**src/rtl/pe_array_ctrl_pkg.sv**
```systemverilog
// Shared widths, FSM state encoding, error causes and the SRAM address helper
// for the pe_array sequencer.
package pe_array_ctrl_pkg;

    localparam int K_MAX      = 16;
    localparam int K_W        = $clog2(K_MAX);
    localparam int TILE_W     = 8;
    localparam int ADDR_W     = 10;
    localparam int IN_W       = 256;
    localparam int WT_W       = 32;
    localparam int RV_TIMEOUT = 64;
    localparam int TMR_W      = $clog2(RV_TIMEOUT);

    typedef enum logic [2:0] {
        S_IDLE    = 3'd0,
        S_FEED    = 3'd1,
        S_LAST    = 3'd2,
        S_ROUND   = 3'd3,
        S_WAIT_RV = 3'd4,
        S_OUT     = 3'd5,
        S_DONE    = 3'd6
    } state_e;

    typedef enum logic [1:0] {
        ERR_NONE      = 2'd0,
        ERR_TIMEOUT   = 2'd1,
        ERR_ROUND_NUM = 2'd2
    } err_cause_e;

    // Row address of one beat; wraps modulo 2^ADDR_W by construction.
    function automatic logic [ADDR_W-1:0] sram_addr(input logic [ADDR_W-1:0] base,
                                                    input logic [ADDR_W-1:0] tile_off,
                                                    input logic [K_W-1:0]    step);
        return base + tile_off + ADDR_W'(step);
    endfunction

endpackage

```
**src/rtl/pe_array_ctrl_if.sv**
```systemverilog
// SRAM read ports and tile-result handshake between the sequencer (master)
// and its SRAM / writeback neighbours (slave).
interface pe_array_ctrl_if;
    import pe_array_ctrl_pkg::*;

    logic              in_rd_en;
    logic [ADDR_W-1:0] in_rd_addr;
    logic [IN_W-1:0]   in_rd_data;
    logic              wt_rd_en;
    logic [ADDR_W-1:0] wt_rd_addr;
    logic [WT_W-1:0]   wt_rd_data;
    logic              res_valid;
    logic              res_ready;
    logic [TILE_W-1:0] res_tile;

    modport master (
        output in_rd_en, in_rd_addr, wt_rd_en, wt_rd_addr, res_valid, res_tile,
        input  in_rd_data, wt_rd_data, res_ready
    );

    modport slave (
        input  in_rd_en, in_rd_addr, wt_rd_en, wt_rd_addr, res_valid, res_tile,
        output in_rd_data, wt_rd_data, res_ready
    );

endinterface

```
**src/rtl/pe_array_ctrl_addr_gen.sv**
```systemverilog
// Step/tile counters and SRAM address generation. The beat pipeline delays the
// step index by one cycle so add_number/keep line up with returning SRAM data.
module pe_array_ctrl_addr_gen
    import pe_array_ctrl_pkg::*;
(
    input  logic              clk,
    input  logic              rst_n,
    input  logic              clr,
    input  logic              issue,
    input  logic              tile_adv,
    input  logic [K_W-1:0]    cfg_k,
    input  logic [ADDR_W-1:0] in_base,
    input  logic [ADDR_W-1:0] wt_base,
    output logic [ADDR_W-1:0] in_addr,
    output logic [ADDR_W-1:0] wt_addr,
    output logic              step_last,
    output logic [TILE_W-1:0] tile,
    output logic              beat_vld,
    output logic [K_W-1:0]    beat_step
);

    logic [K_W-1:0]    step_q, step_d;
    logic [TILE_W-1:0] tile_q, tile_d;
    logic [ADDR_W-1:0] tile_off_q, tile_off_d;
    logic              beat_vld_q, beat_vld_d;
    logic [K_W-1:0]    beat_step_q, beat_step_d;

    assign step_last = (step_q == cfg_k);

    // Counter updates; tile_off tracks tile*(cfg_k+1) incrementally, no multiplier.
    always_comb begin
        step_d      = step_q;
        tile_d      = tile_q;
        tile_off_d  = tile_off_q;
        beat_vld_d  = issue;
        beat_step_d = issue ? step_q : beat_step_q;
        if (clr) begin
            step_d     = '0;
            tile_d     = '0;
            tile_off_d = '0;
        end else if (tile_adv) begin
            step_d     = '0;
            tile_d     = tile_q + TILE_W'(1);
            tile_off_d = tile_off_q + ADDR_W'(cfg_k) + ADDR_W'(1);
        end else if (issue) begin
            step_d = step_last ? '0 : step_q + K_W'(1);
        end
    end

    // Counter and beat-pipeline registers.
    always_ff @(posedge clk or negedge rst_n) begin
        if (!rst_n) begin
            step_q      <= '0;
            tile_q      <= '0;
            tile_off_q  <= '0;
            beat_vld_q  <= 1'b0;
            beat_step_q <= '0;
        end else begin
            step_q      <= step_d;
            tile_q      <= tile_d;
            tile_off_q  <= tile_off_d;
            beat_vld_q  <= beat_vld_d;
            beat_step_q <= beat_step_d;
        end
    end

    // Addresses are forced to zero when no read is being issued.
    always_comb begin
        in_addr = issue ? sram_addr(in_base, tile_off_q, step_q) : '0;
        wt_addr = issue ? sram_addr(wt_base, tile_off_q, step_q) : '0;
    end

    assign tile      = tile_q;
    assign beat_vld  = beat_vld_q;
    assign beat_step = beat_step_q;

endmodule

```
**src/rtl/pe_array_ctrl.sv**
```systemverilog
// Tile sequencer for pe_array: feeds K rows/weight pairs per tile, triggers the
// rounder, waits for its result (with timeout) and hands the tile to writeback.
//
//  state   | meaning
//  IDLE    | waiting for start; array frozen (keep=1)
//  FEED    | one SRAM read per cycle, steps 0..cfg_k
//  LAST    | final beat returns from SRAM, no read
//  ROUND   | 1-cycle rounder trigger
//  WAIT_RV | waiting for rounder_valid, bounded by RV_TIMEOUT
//  OUT     | tile result presented until res_ready
//  DONE    | 1-cycle done pulse
module pe_array_ctrl
    import pe_array_ctrl_pkg::*;
(
    input  logic              clk,
    input  logic              rst_n,
    input  logic              start,
    input  logic [K_W-1:0]    cfg_k,
    input  logic [TILE_W-1:0] cfg_tiles,
    input  logic [ADDR_W-1:0] cfg_in_base,
    input  logic [ADDR_W-1:0] cfg_wt_base,
    pe_array_ctrl_if.master   bus,
    output logic [IN_W-1:0]   data_input_matrix,
    output logic [WT_W-1:0]   data_weight_matrix,
    output logic              keep,
    output logic [K_W-1:0]    add_number,
    output logic              rounder_en,
    input  logic              rounder_valid,
    input  logic [K_W-1:0]    round_number,
    output logic              busy,
    output logic              done,
    output logic              err
);

    state_e            state_q, state_d;
    logic [K_W-1:0]    k_q, k_d;
    logic [TILE_W-1:0] tiles_q, tiles_d;
    logic [ADDR_W-1:0] in_base_q, in_base_d;
    logic [ADDR_W-1:0] wt_base_q, wt_base_d;
    logic              err_q, err_d;
    logic [TMR_W-1:0]  tmr_q, tmr_d;
    err_cause_e        cause;

    logic              accept, issue, hs, last_tile, tile_adv, rv_hit, tmo;
    logic [ADDR_W-1:0] in_addr, wt_addr;
    logic              step_last, beat_vld;
    logic [TILE_W-1:0] tile;
    logic [K_W-1:0]    beat_step;

    assign accept    = (state_q == S_IDLE) && start;
    assign issue     = (state_q == S_FEED);
    assign hs        = (state_q == S_OUT) && bus.res_ready;
    assign last_tile = (tile == tiles_q);
    assign tile_adv  = hs && !last_tile;
    assign rv_hit    = (state_q == S_WAIT_RV) && rounder_valid;
    assign tmo       = (state_q == S_WAIT_RV) && !rounder_valid && (tmr_q == '0);

    pe_array_ctrl_addr_gen u_addr_gen (
        .clk       (clk),
        .rst_n     (rst_n),
        .clr       (accept),
        .issue     (issue),
        .tile_adv  (tile_adv),
        .cfg_k     (k_q),
        .in_base   (in_base_q),
        .wt_base   (wt_base_q),
        .in_addr   (in_addr),
        .wt_addr   (wt_addr),
        .step_last (step_last),
        .tile      (tile),
        .beat_vld  (beat_vld),
        .beat_step (beat_step)
    );

    // State register.
    always_ff @(posedge clk or negedge rst_n) begin
        if (!rst_n) state_q <= S_IDLE;
        else        state_q <= state_d;
    end

    // Next-state logic; rounder_valid outside WAIT_RV has no effect.
    always_comb begin
        state_d = state_q;
        unique case (state_q)
            S_IDLE:    if (start) state_d = S_FEED;
            S_FEED:    if (step_last) state_d = S_LAST;
            S_LAST:    state_d = S_ROUND;
            S_ROUND:   state_d = S_WAIT_RV;
            S_WAIT_RV: if (rounder_valid || tmr_q == '0) state_d = S_OUT;
            S_OUT:     if (bus.res_ready) state_d = last_tile ? S_DONE : S_FEED;
            S_DONE:    state_d = S_IDLE;
            default:   state_d = S_IDLE;
        endcase
    end

    // Job config capture, sticky error and rounder timeout down-counter.
    always_comb begin
        cause = ERR_NONE;
        if (rv_hit && round_number != k_q) cause = ERR_ROUND_NUM;
        else if (tmo)                      cause = ERR_TIMEOUT;

        k_d       = accept ? cfg_k       : k_q;
        tiles_d   = accept ? cfg_tiles   : tiles_q;
        in_base_d = accept ? cfg_in_base : in_base_q;
        wt_base_d = accept ? cfg_wt_base : wt_base_q;
        err_d     = accept ? 1'b0 : (err_q || cause != ERR_NONE);

        tmr_d = tmr_q;
        if (state_q == S_ROUND)                          tmr_d = TMR_W'(RV_TIMEOUT - 1);
        else if (state_q == S_WAIT_RV && tmr_q != '0)    tmr_d = tmr_q - TMR_W'(1);
    end

    // Datapath registers.
    always_ff @(posedge clk or negedge rst_n) begin
        if (!rst_n) begin
            k_q       <= '0;
            tiles_q   <= '0;
            in_base_q <= '0;
            wt_base_q <= '0;
            err_q     <= 1'b0;
            tmr_q     <= '0;
        end else begin
            k_q       <= k_d;
            tiles_q   <= tiles_d;
            in_base_q <= in_base_d;
            wt_base_q <= wt_base_d;
            err_q     <= err_d;
            tmr_q     <= tmr_d;
        end
    end

    // Output decode; beats pass SRAM data straight to the array in the cycle it returns.
    always_comb begin
        data_input_matrix  = beat_vld ? bus.in_rd_data : '0;
        data_weight_matrix = beat_vld ? bus.wt_rd_data : '0;
        keep               = beat_vld ? (beat_step != '0) : 1'b1;
        add_number         = '0;
        if (beat_vld)
            add_number = beat_step;
        else if (state_q == S_ROUND || state_q == S_WAIT_RV || state_q == S_OUT)
            add_number = k_q;
        rounder_en = (state_q == S_ROUND);
        busy       = (state_q != S_IDLE);
        done       = (state_q == S_DONE);
        err        = err_q;
    end

    assign bus.in_rd_en   = issue;
    assign bus.wt_rd_en   = issue;
    assign bus.in_rd_addr = in_addr;
    assign bus.wt_rd_addr = wt_addr;
    assign bus.res_valid  = (state_q == S_OUT);
    assign bus.res_tile   = (state_q == S_OUT) ? tile : '0;

endmodule

```
**src/flat_wrapper.sv**
```systemverilog
// flat-port wrapper written by rule: the top's interface ports become plain ports
module pe_array_ctrl_flat import pe_array_ctrl_pkg::*;
  (clk, rst_n, start, cfg_k, cfg_tiles, cfg_in_base, cfg_wt_base, data_input_matrix, data_weight_matrix, keep, add_number, rounder_en, rounder_valid, round_number, busy, done, err, bus_in_rd_en, bus_in_rd_addr, bus_wt_rd_en, bus_wt_rd_addr, bus_res_valid, bus_res_tile, bus_in_rd_data, bus_wt_rd_data, bus_res_ready);
  pe_array_ctrl_if bus_i ();
  input  logic clk;
  input  logic rst_n;
  input  logic start;
  input  logic [K_W-1:0] cfg_k;
  input  logic [TILE_W-1:0] cfg_tiles;
  input  logic [ADDR_W-1:0] cfg_in_base;
  input  logic [ADDR_W-1:0] cfg_wt_base;
  output logic [IN_W-1:0] data_input_matrix;
  output logic [WT_W-1:0] data_weight_matrix;
  output logic keep;
  output logic [K_W-1:0] add_number;
  output logic rounder_en;
  input  logic rounder_valid;
  input  logic [K_W-1:0] round_number;
  output logic busy;
  output logic done;
  output logic err;
  output wire logic [$bits(bus_i.in_rd_en)-1:0] bus_in_rd_en;
  output wire logic [$bits(bus_i.in_rd_addr)-1:0] bus_in_rd_addr;
  output wire logic [$bits(bus_i.wt_rd_en)-1:0] bus_wt_rd_en;
  output wire logic [$bits(bus_i.wt_rd_addr)-1:0] bus_wt_rd_addr;
  output wire logic [$bits(bus_i.res_valid)-1:0] bus_res_valid;
  output wire logic [$bits(bus_i.res_tile)-1:0] bus_res_tile;
  input wire logic [$bits(bus_i.in_rd_data)-1:0] bus_in_rd_data;
  input wire logic [$bits(bus_i.wt_rd_data)-1:0] bus_wt_rd_data;
  input wire logic [$bits(bus_i.res_ready)-1:0] bus_res_ready;
  assign bus_in_rd_en = bus_i.in_rd_en;
  assign bus_in_rd_addr = bus_i.in_rd_addr;
  assign bus_wt_rd_en = bus_i.wt_rd_en;
  assign bus_wt_rd_addr = bus_i.wt_rd_addr;
  assign bus_res_valid = bus_i.res_valid;
  assign bus_res_tile = bus_i.res_tile;
  assign bus_i.in_rd_data = bus_in_rd_data;
  assign bus_i.wt_rd_data = bus_wt_rd_data;
  assign bus_i.res_ready = bus_res_ready;
  pe_array_ctrl u_core (.clk(clk), .rst_n(rst_n), .start(start), .cfg_k(cfg_k), .cfg_tiles(cfg_tiles), .cfg_in_base(cfg_in_base), .cfg_wt_base(cfg_wt_base), .bus(bus_i), .data_input_matrix(data_input_matrix), .data_weight_matrix(data_weight_matrix), .keep(keep), .add_number(add_number), .rounder_en(rounder_en), .rounder_valid(rounder_valid), .round_number(round_number), .busy(busy), .done(done), .err(err));
endmodule
```
**config.mk**
```make
export PLATFORM = ihp-sg13g2
export DESIGN_NAME = pe_array_ctrl_flat
export DESIGN_NICKNAME = d
export VERILOG_FILES = /design/src/rtl/pe_array_ctrl_pkg.sv /design/src/rtl/pe_array_ctrl_if.sv /design/src/rtl/pe_array_ctrl_addr_gen.sv /design/src/rtl/pe_array_ctrl.sv /design/src/flat_wrapper.sv
export SDC_FILE = /design/constraint.sdc
export NUM_CORES = 1
export LEC_CHECK = 0
export BUFFER_PORTS_ARGS = -buffer_cell sg13g2_buf_2
export CORE_AREA = 22 22 203 206
export CTS_BUF_LIST = sg13g2_buf_8
export CTS_CLUSTER_DIAMETER = 100
export DETAILED_ROUTE_END_ITERATION = 8
export DIE_AREA = 0 0 225 228
export GPL_TIMING_DRIVEN = 1
export PLACE_DENSITY = 0.8
export SLEW_MARGIN = 30
export SYNTH_ARGS = -nofsm -noshare
export SYNTH_HDL_FRONTEND = slang
export SYNTH_SLANG_ARGS = --single-unit
```
**constraint.sdc**
```tcl
create_clock -name clk -period 2.2 [get_ports clk]
set_input_delay 0.33 -clock clk [delete_from_list [all_inputs] [get_ports clk]]
set_output_delay 0.33 -clock clk [all_outputs]
set_load 0.02 [all_outputs]
```
==> flow_metrics.py, run 1 <==
metrics = {
    "timing": {
        "setup-violations-final": 0,
        "fin_crit_ps": 2110,
        "fin_skew_ps": 5.251,
        "maxSlewViolCount": 0,
        "period_share_pct": 95.92,
        "grt_setup_unrepaired": "true",
        "fmax_ghz": 0.4739,
        "worst_pin_slew_ps": 274.3,
        "fin_setup_tns_ps": 0,
        "hold_viol": 0,
        "whs_ps": 261.9,
        "slew_headroom_pct": 89.06,
        "drv_fanout": 1,
    },
    "die": {
        "io_pins": 657,
        "start_util_pct": 36.54,
        "die_w_um": 225,
        "fp.dieH_um": 228,
        "num_tap_cells": 0,
        "rows": 48,
        "core_area_um2": 32750,
        "dieArea_um2": 51300,
    },
    "setup_path": {
        "cp-endpoint": "bus_in_rd_addr[9]",
        "critical_path_depth": 8,
        "critical_path.max_fanout": 5,
        "reg2reg_from": "u_core.u_addr_gen.step_q[1]",
        "cp_slowest_cell": "a221oi_1",
        "crit_start": "u_core.u_addr_gen.tile_off_q[7]",
        "rrSetupSlack_ps": 610,
        "crit_chain": "xor2_1 -> mux2_1 -> o21ai_1 -> nor2_1 -> a221oi_1 -> mux2_1 -> nand2_1 -> buf_2",
        "reg2reg_depth": 7,
        "endpoint_kind": "output port",
        "path_buf_inv": 1,
        "cp.arrival_ps": 1780,
        "required_ps": 1870,
        "start_kind": "flop",
        "crit_top_cell": "mux2_1",
        "critPathKind": "flop to output port",
        "rr_endpoint": "u_core.state_q[0]",
        "critPathTopFamily": "compound AO/OA/AOI/OAI gates",
        "cpPeakStageDelay_ps": 280,
    },
    "pwr": {
        "p_total_mw": 9.700,
        "power_density_nw_per_um2": 527.6,
        "p_leak_nw": 1016,
        "ir_drop_mv": 20.96,
    },
    "clocking": {
        "cts_tree": "done",
        "clk_latency_ps": 230,
        "clockBufferDepth": 2,
        "numCtsBuffers": 17,
        "clk_pin_slew_ps": 30,
        "htreeDepth": 4,
        "root_buffer": "buf_8",
        "cts.hold.buffers_added": 0,
        "cts_sinks": 69,
    },
    "yosys": {
        "synth_common_cells": "309 x and2_1, 71 x buf_1, 69 x dfrbpq_1, 69 x nand2_1, 57 x nor2_1",
        "ys_types": 37,
        "synthMuxAreaShare_pct": 5.610,
        "yosysMostFrequentCell": "and2_1",
        "synth_top_cell_by_area": "dfrbpq_1",
        "ys.flop_type": "dfrbpq_1",
        "syn-instance-count": 940,
        "synth_compound_area_share_pct": 9.157,
        "yosysWarningCount": 1,
        "ys_top_cells_by_area": "dfrbpq_1 28%, and2_1 23%, xnor2_1 5.8%",
        "synth_comb_area_leader": "simple AND/OR/NAND/NOR gates",
        "syn_nets": 1269,
        "synth_top_area_share_pct": 28.25,
        "synth-simple-area-share_pct": 39.64,
        "synth.ff_latch_count": 69,
        "seq_area_frac_synth_pct": 28.25,
        "synth.cell_area_um2": 11970,
        "avgSynthCellArea_um2": 12.73,
        "synth_xor_area_share_pct": 9.705,
    },
    "place": {
        "gp_congestion": 0.8125,
        "port_buffers": 656,
        "dp_hpwl_um": 58260,
    },
    "status": {
        "violations": "fanout limit",
        "status": "finished, violations left",
    },
    "detailed_routing": {
        "drcViolationCount": 0,
        "wl_per_cell_um": 39.05,
        "routed_wirelength_um": 64010,
        "drtIter0Drc": 785,
        "vias": 9272,
        "viasPerCell": 5.657,
        "firstDrtPassIters": 5,
        "ant_nets": 0,
    },
    "grt": {
        "antenna_found_initial": 1,
        "grt_pass1_vias": 8709,
        "grt_max_degree": 17,
        "grt_pass1_wl_um": 83700,
        "grt.total_usage_pct": 15.71,
        "grt_overflow": 0,
    },
    "flow_run": {
        "max_cap_violations": 0,
    },
    "hold_path": {
        "hp-class": "input pin to flop",
    },
    "cells_and_area": {
        "layout.nets": 1958,
        "area_growth_pct": 53.65,
        "layout-drive-gt1-share_pct": 42.61,
    },
}
-- power by group --
| part | internal [mW] | switching [mW] |
|---|---|---|
| clock network | 0.577 | 0.385 |
| registers | 2.35 | 0.407 |
| logic | 2.48 | 3.50 |
| total | 5.40 | 4.30 |
-- state kept, by name, summed over array words and instances (netlist names) --
signal,cells
u_core.k_q,4
u_core.u_addr_gen.tile_off_q,10
u_core.u_addr_gen.step_q,4
u_core.u_addr_gen.tile,8
u_core.wt_base_q,10
u_core.in_base_q,10
u_core.err,1
u_core.tmr_q,6
u_core.u_addr_gen.beat_vld,1
u_core.state_q,3
u_core.tiles_q,8
u_core.u_addr_gen.beat_step,4
-- how the worst min path moves through the flow --
stage / startpoint / to / slack, ps / cells past startpoint
after global routing: cfg_in_base[8] / u_core.in_base_q[8] / 250 / 3
after global placement: u_core.u_addr_gen.beat_step[2] / u_core.u_addr_gen.beat_step[2] / 300 / 2
after floorplan: u_core.u_addr_gen.beat_step[3] / u_core.u_addr_gen.beat_step[3] / 270 / 2
final: cfg_in_base[8] / u_core.in_base_q[8] / 260 / 3
after detailed placement: u_core.u_addr_gen.beat_step[3] / u_core.u_addr_gen.beat_step[3] / 300 / 2
after CTS: cfg_in_base[8] / u_core.in_base_q[8] / 250 / 3
-- cell families (layout without fill, tap and decap cells) --
family	Yosys count	count (layout)
buffers and inverters	113	811
and+or+nand+nor	533	533
xor gates and xnor gates	80	80
muxes	37	37
AOI/OAI and AO/OA	108	108
other	0	1
DFF	69	69
-- through the flow --
stage	utilization (%)	area (µm²)	setup WS, ps	instances
6_report	56.14	18390	89.72	1639
5_1_grt	56.14	18390	-30.40	1639
4_1_cts	55.92	18310	6.057	1631
3_5_place_dp	54.48	17840	193.9	1603
3_3_place_gp	54.48	17840	276.1	1603
2_1_floorplan	-	11970	454.5	940
-- cells in the final DEF, fill, tap and decap left out, types with 3 or more instances in the layout --
master,netlist,final
buf_8,1,17
nor3_1,18,18
nand2_1,69,69
and4_1,4,4
a21oi_1,31,30
nand3_1,18,18
nor2_1,57,56
or2_1,13,13
mux2_1,37,37
a221oi_1,8,8
and3_1,3,3
o21ai_1,47,47
nand3b_1,4,4
nand2b_1,7,7
a21o_1,14,14
a21oi_2,2,3
xor2_1,32,32
nor4_1,6,5
nor4_2,3,4
inv_1,25,36
buf_1,71,94
and2_1,309,309
dfrbpq_1,69,66
xnor2_1,48,48
a22oi_1,6,6
dfrbpq_2,0,3
nor2b_1,8,8
nand4_1,4,4
buf_2,10,664
-- tightest hold or removal path: stages --
cell and delay, ps:
buf_2 60, nand2_1 30, o21ai_1 40
-- final cells by class --
cell class                      count  area, µm²
Multi-Input combinational cell    758       7691
Fill cell                        1989      14360
Inverter                           25      136.1
Antenna cell                        1      5.443
Timing Repair Buffer              758       6706
Clock inverter                     11      59.88
Sequential cell                    69       3386
Clock buffer                       17      401.0
-- metal layers --
metal	global-route usage, %	up-vias	wire [µm]
Metal5	0.2693	-	308
Metal4	2.393	12	4563
Metal3	24.23	417	28040
Metal2	37.80	4409	31100
Metal1	-	4434	-
-- repair_timing --
action                     4_1_cts  5_1_grt
pin swaps                        0        7
setup buffers                    0        7
setup endpoints to repair        1        9
resized for setup                1        6
No activity file was read; power rests on OpenSTA's default activity.
==> inputs of run 2 (changes only) <==
ABC_AREA = 1   (was not set)
CORE_AREA = 22 22 201 204   (was 22 22 203 206)
DIE_AREA = 0 0 223 226   (was 0 0 225 228)
==> flow_metrics.py, run 2 <==
metrics = {
    "place": {
        "gp_congestion": 0.7655,
        "dp_slack_ps": 187.5,
        "dp_hpwl_um": 53460,
        "port_buffers": 656,
        "place_area_um2": 17790,
    },
    "yosys": {
        "ys_top_cells_by_area": "dfrbpq_1 29%, nand2_1 22%, inv_1 16%",
        "seq_area_frac_synth_pct": 28.84,
        "ys.flop_type": "dfrbpq_1",
        "avgSynthCellArea_um2": 10.23,
        "ys_types": 28,
        "synth_top_area_share_pct": 28.84,
        "synth.ff_latch_count": 69,
        "synth.cell_area_um2": 11720,
        "yosysWarningCount": 1,
        "synth_top_cell_by_area": "dfrbpq_1",
        "syn-instance-count": 1146,
        "yosysMostFrequentCell": "nand2_1",
        "syn_nets": 1475,
        "synth_common_cells": "352 x nand2_1, 351 x inv_1, 69 x dfrbpq_1",
    },
    "timing": {
        "fin_skew_ps": 6.671,
        "setup-violations-final": 0,
        "maxSlewViolCount": 0,
        "fin_ws_ps": 64.79,
        "fin_crit_ps": 2135,
        "grt_setup_unrepaired": "true",
        "period_share_pct": 97.05,
        "whs_ps": 267.7,
        "slew_headroom_pct": 86.41,
        "drv_fanout": 1,
        "worst_pin_slew_ps": 340.7,
        "hold_viol": 0,
        "fmax_ghz": 0.4683,
    },
    "detailed_routing": {
        "drcViolationCount": 0,
        "routed_wirelength_um": 58810,
        "vias": 9569,
        "firstDrtPassIters": 5,
        "viasPerCell": 5.103,
        "wl_per_cell_um": 31.36,
        "drtIter0Drc": 642,
        "ant_nets": 0,
    },
    "die": {
        "dieArea_um2": 50400,
        "rows": 47,
        "io_pins": 657,
        "core_area_um2": 31720,
        "num_tap_cells": 0,
        "die_w_um": 223,
        "start_util_pct": 36.94,
        "fp.dieH_um": 226,
    },
    "clocking": {
        "htreeDepth": 4,
        "clockBufferDepth": 2,
        "clk_latency_ps": 230,
        "root_buffer": "buf_8",
        "cts_sinks": 69,
        "cts.hold.buffers_added": 0,
        "numCtsBuffers": 17,
        "clk_pin_slew_ps": 30,
        "cts_tree": "done",
    },
    "grt": {
        "grt_overflow": 0,
        "antenna_found_initial": 0,
        "grt_pass1_wl_um": 77150,
        "grt.total_usage_pct": 14.48,
        "grt_pass1_vias": 8680,
        "grt_max_degree": 17,
    },
    "hold_path": {
        "hp-class": "input pin to flop",
    },
    "pwr": {
        "combPwrFrac_pct": 63.9,
        "p_total_mw": 9.919,
        "netSwitchingFraction_pct": 46.27,
        "intPower_mw": 5.329,
        "ir_drop_mv": 10.15,
        "p_sw_mw": 4.589,
        "power_density_nw_per_um2": 537.3,
        "p_leak_nw": 936.0,
        "power_frac_clock_pct": 9.4,
        "seqPwrFrac_pct": 26.7,
    },
    "cells_and_area": {
        "layout.nets": 2195,
        "top_regs": "u_core.in_base_q x10, u_core.u_addr_gen.tile_off_q x10, u_core.wt_base_q x10",
        "final_common_cell": "buf_2",
        "area_growth_pct": 57.53,
        "fill_cells": 1918,
        "final_cell_mix": "662 x buf_2, 360 x inv_1, 349 x nand2_1, 93 x buf_1, 64 x dfrbpq_1",
        "diodes": 0,
        "layout-drive-gt1-share_pct": 38.88,
        "post-route-util_pct": 58.20,
        "finalInstanceArea_um2": 18460,
        "multi_input_area_um2": 5939,
        "seqCellArea_um2": 3389,
    },
    "setup_path": {
        "required_ps": 1870,
        "endpoint_kind": "output port",
        "cp.arrival_ps": 1810,
        "start_kind": "flop",
        "critPathKind": "flop to output port",
        "critical_path.max_fanout": 5,
    },
    "status": {
        "violations": "fanout limit",
        "status": "finished, violations left",
    },
    "flow_run": {
        "max_cap_violations": 0,
    },
}
## run 2: cell types whose count changed in the layout (fill, tap and decap cells not counted), moves of 15 or more
cell and delta:
inv_1 +324, mux2_1 -15, and2_1 -309, nand2_2 +23
nand2_1 +280, xnor2_1 -23
## run 2: cell type report
cell class / count / area share, %
Clock buffer: 17 / 2.172
Clock inverter: 11 / 0.3243
Inverter: 352 / 10.41
Multi-Input combinational cell: 668 / 32.17
Sequential cell: 69 / 18.36
Timing Repair Buffer: 758 / 36.57
## run 2: logic make-up after synthesis
kind of cell	count (synthesis)	share of synthesized area, %
mux	22	3.406
xor+xnor	49	6.069
compound gates	81	6.363
flops	69	28.84
buf+inv	409	20.62
simple gates	516	34.70
## run 2: per-layer routing
| layer | wire length [µm] | vias to the layer above | share of wire [%] | track usage (%) |
|---|---|---|---|---|
| Metal5 | 334 | - | 0.57 | 0.2735 |
| Metal4 | 3806 | 14 | 6.5 | 1.313 |
| Metal2 | 28590 | 4385 | 49 | 35.28 |
| Metal1 | - | 4739 | - | - |
| Metal3 | 26070 | 431 | 44 | 22.42 |
## run 2: stage by stage
stage,setup TNS [ps],instances
floorplan,0,1146
global placement,0,1826
detailed placement,0,1826
CTS,0,1855
global route,-185.1,1875
finish,0,1875
## run 2: timing repair
item,CTS,global route
pin swaps,1,12
setup buffers,1,20
endpoints found under the setup margin,2,6
gates resized for setup,1,12
## run 2: worst max-delay path, cell delays in order (launching register included)
cell,delay [ps]
dfrbpq_1,220
xnor2_1,140
buf_2,110
buf_1,70
o21ai_1,130
xor2_1,180
nand2_2,80
nand2_2,40
nand2_2,50
nand2_2,50
nand2_2,60
nand2_2,50
nand3_1,100
nand3_1,70
nand2_1,70
nor2b_2,70
buf_8,90
## run 2: power by group through the flow
stage	Combinational, mW	Clock, mW	Sequential (mW)
floorplan	3.78	0	2.50
global placement	5.96	0	2.65
detailed placement	6.08	0	2.67
CTS	6.12	0.946	2.66
global route	6.85	1.00	2.70
finish	6.33	0.936	2.65
## run 2: worst paths after layout
| kind | from | end | slack (ps) | depth (start not counted) |
|---|---|---|---|---|
| worst max-delay path | u_core.u_addr_gen.tile_off_q[3] | bus_wt_rd_addr[9] | 60 | 16 |
| worst min-delay path | cfg_wt_base[3] | u_core.wt_base_q[3] | 270 | 3 |
| worst max register to register | u_core.u_addr_gen.tile[6] | u_core.u_addr_gen.step_q[1] | 530 | 11 |
| worst min register to register | u_core.tmr_q[4] | u_core.tmr_q[4] | 290 | 2 |
| max in group asynchronous | rst_n | u_core.u_addr_gen.beat_step[2] | 1190 | 4 |
| min in group asynchronous | rst_n | u_core.u_addr_gen.tile_off_q[9] | 350 | 1 |
==> inputs of run 3 (changes only) <==
CELL_PAD_IN_SITES_DETAIL_PLACEMENT = 0   (was not set)
CELL_PAD_IN_SITES_GLOBAL_PLACEMENT = 1   (was not set)
CORE_AREA = not set   (was 22 22 201 204)
CORE_ASPECT_RATIO = 0.6   (was not set)
CORE_MARGIN = 22   (was not set)
CORE_UTILIZATION = 27   (was not set)
DIE_AREA = not set   (was 0 0 223 226)
PLACE_DENSITY = 0.9   (was 0.8)
RECOVER_POWER = 100   (was not set)
==> flow_metrics.py, run 3 (synthesized netlist as in run 2, its figures left out) <==
metrics = {
    "detailed_routing": {
        "viasPerCell": 4.946,
        "ant_nets": 0,
        "metal4_length_um": 3356,
        "wl_metal2_um": 32400,
        "firstDrtPassIters": 4,
        "routed_wirelength_um": 61800,
        "drtIter0Drc": 532,
        "wl_metal3_um": 25520,
        "drcViolationCount": 0,
        "wl_per_cell_um": 32.70,
        "vias": 9347,
    },
    "pwr": {
        "netSwitchingFraction_pct": 47.83,
        "p_sw_mw": 4.630,
        "ir_drop_mv": 38.30,
        "power_density_nw_per_um2": 539.3,
        "p_leak_nw": 1586,
        "p_total_mw": 9.679,
        "intPower_mw": 5.048,
        "seqPwrFrac_pct": 27.5,
        "power_frac_clock_pct": 9.7,
        "combPwrFrac_pct": 62.8,
    },
    "die": {
        "core_area_um2": 42670,
        "start_util_pct": 27.46,
        "fp.dieH_um": 205.4,
        "die_w_um": 313.0,
        "dieArea_um2": 64270,
        "rows": 42,
        "num_tap_cells": 0,
        "io_pins": 657,
    },
    "setup_path": {
        "critical_path.max_fanout": 5,
        "cp.arrival_ps": 1850,
        "start_kind": "flop",
        "critPathKind": "flop to output port",
        "required_ps": 1870,
        "endpoint_kind": "output port",
    },
    "flow_run": {
        "max_cap_violations": 0,
    },
    "grt": {
        "grt_overflow": 0,
        "antenna_found_initial": 0,
        "grt.total_usage_pct": 12.01,
        "grt_pass1_vias": 8988,
        "grt_max_degree": 17,
        "grt_pass1_wl_um": 81950,
    },
    "clocking": {
        "clk_pin_slew_ps": 30,
        "clk_latency_ps": 230,
        "clockBufferDepth": 2,
        "cts_sinks": 69,
        "cts_tree": "done",
        "htreeDepth": 4,
        "root_buffer": "buf_8",
        "numCtsBuffers": 17,
    },
    "timing": {
        "hold_viol": 0,
        "whs_ps": 278.3,
        "period_share_pct": 98.93,
        "fin_crit_ps": 2177,
        "setup-violations-final": 0,
        "slew_headroom_pct": 85.23,
        "grt_setup_unrepaired": "true",
        "maxSlewViolCount": 0,
        "fin_skew_ps": 4.081,
        "drv_fanout": 1,
        "fin_setup_tns_ps": 0,
        "worst_pin_slew_ps": 370.3,
        "fmax_ghz": 0.4594,
    },
    "status": {
        "violations": "fanout limit",
        "status": "finished, violations left",
    },
    "cells_and_area": {
        "layout.nets": 2210,
        "final_common_cell": "buf_1",
        "area_growth_pct": 53.15,
        "finalInstanceArea_um2": 17950,
        "top_regs": "u_core.in_base_q x10, u_core.u_addr_gen.tile_off_q x10, u_core.wt_base_q x10",
        "diodes": 0,
        "post-route-util_pct": 42.06,
        "final_cell_mix": "430 x buf_1, 359 x inv_1, 351 x nand2_1, 341 x buf_2, 65 x dfrbpq_1",
        "layout-drive-gt1-share_pct": 21.22,
    },
    "place": {
        "place_area_um2": 17790,
        "gp_congestion": 0.7290,
        "port_buffers": 656,
        "dp_hpwl_um": 56900,
    },
    "hold_path": {
        "hp-class": "input pin to flop",
    },
}
==> run 3: cell types whose count changed in the layout (fill, tap and decap cells not counted), sizes merged <==
cell and change:
buf +15
==> run 3: worst paths after layout <==
check                                                start  slack, ps                   endpoint  cells past startpoint
setup / recovery           u_core.u_addr_gen.tile_off_q[3]         20          bus_in_rd_addr[8]                     16
hold reg to reg                            u_core.tmr_q[4]        300            u_core.tmr_q[4]                      2
setup reg to reg                         u_core.state_q[2]        220  u_core.u_addr_gen.tile[7]                     13
hold / removal                              cfg_in_base[0]        280        u_core.in_base_q[0]                      3
max in group asynchronous                            rst_n       1060        u_core.in_base_q[8]                      4
min in group asynchronous                            rst_n        460  u_core.u_addr_gen.tile[4]                      1
==> run 3: cell type report <==
cell class / instances / area, µm²
Multi-Input combinational cell: 668 / 5915
Clock inverter: 11 / 59.88
Fill cell: 3034 / 24730
Timing Repair Buffer: 773 / 6261
Sequential cell: 69 / 3387
Clock buffer: 17 / 401.0
Inverter: 352 / 1923
==> run 3: power groups by stage <==
stage / combinational [mW] / clock (mW) / sequential, mW
floorplan: 3.78 / 0 / 2.50
global placement: 6.06 / 0 / 2.66
detailed placement: 6.14 / 0 / 2.68
CTS: 6.30 / 0.953 / 2.66
global route: 6.63 / 1.01 / 2.70
finish: 6.08 / 0.941 / 2.66
==> run 3: what timing repair did <==
action                     in CTS  in global routing
setup buffers                  24                 14
hold buffers                    0                  0
cloned                          0                  0
setup endpoints to repair       5                  8
gates resized for setup         2                 10
pin swaps                       4                 11
==> run 3: metrics by stage <==
stage | cells | setup slack, ps
4_1_cts | 1879 | 7.254
3_3_place_gp | 1827 | 197.4
3_5_place_dp | 1827 | 138.4
2_1_floorplan | 1146 | 467.8
5_1_grt | 1890 | -153.3
6_report | 1890 | 23.47
==> run 3: worst max-delay path: stages, from the launching register on <==
cell,delay (ps)
dfrbpq_1,240
xnor2_1,220
xnor2_1,160
xnor2_1,150
nand2_2,90
nand2_2,50
nand2_2,60
nand2_2,40
nand2_2,50
nand2_2,40
nand2_2,50
nand2_2,50
nand2_1,80
nand2b_2,50
o21ai_1,70
nor2b_1,100
buf_2,120
==> run 3: routing by layer <==
layer,up-vias,share of wire (%),GRT usage [%]
Metal3,260,41,17.70
Metal2,4306,52,30.26
Metal4,20,5.4,1.211
Metal5,-,0.85,0.3821
Metal1,4761,-,-
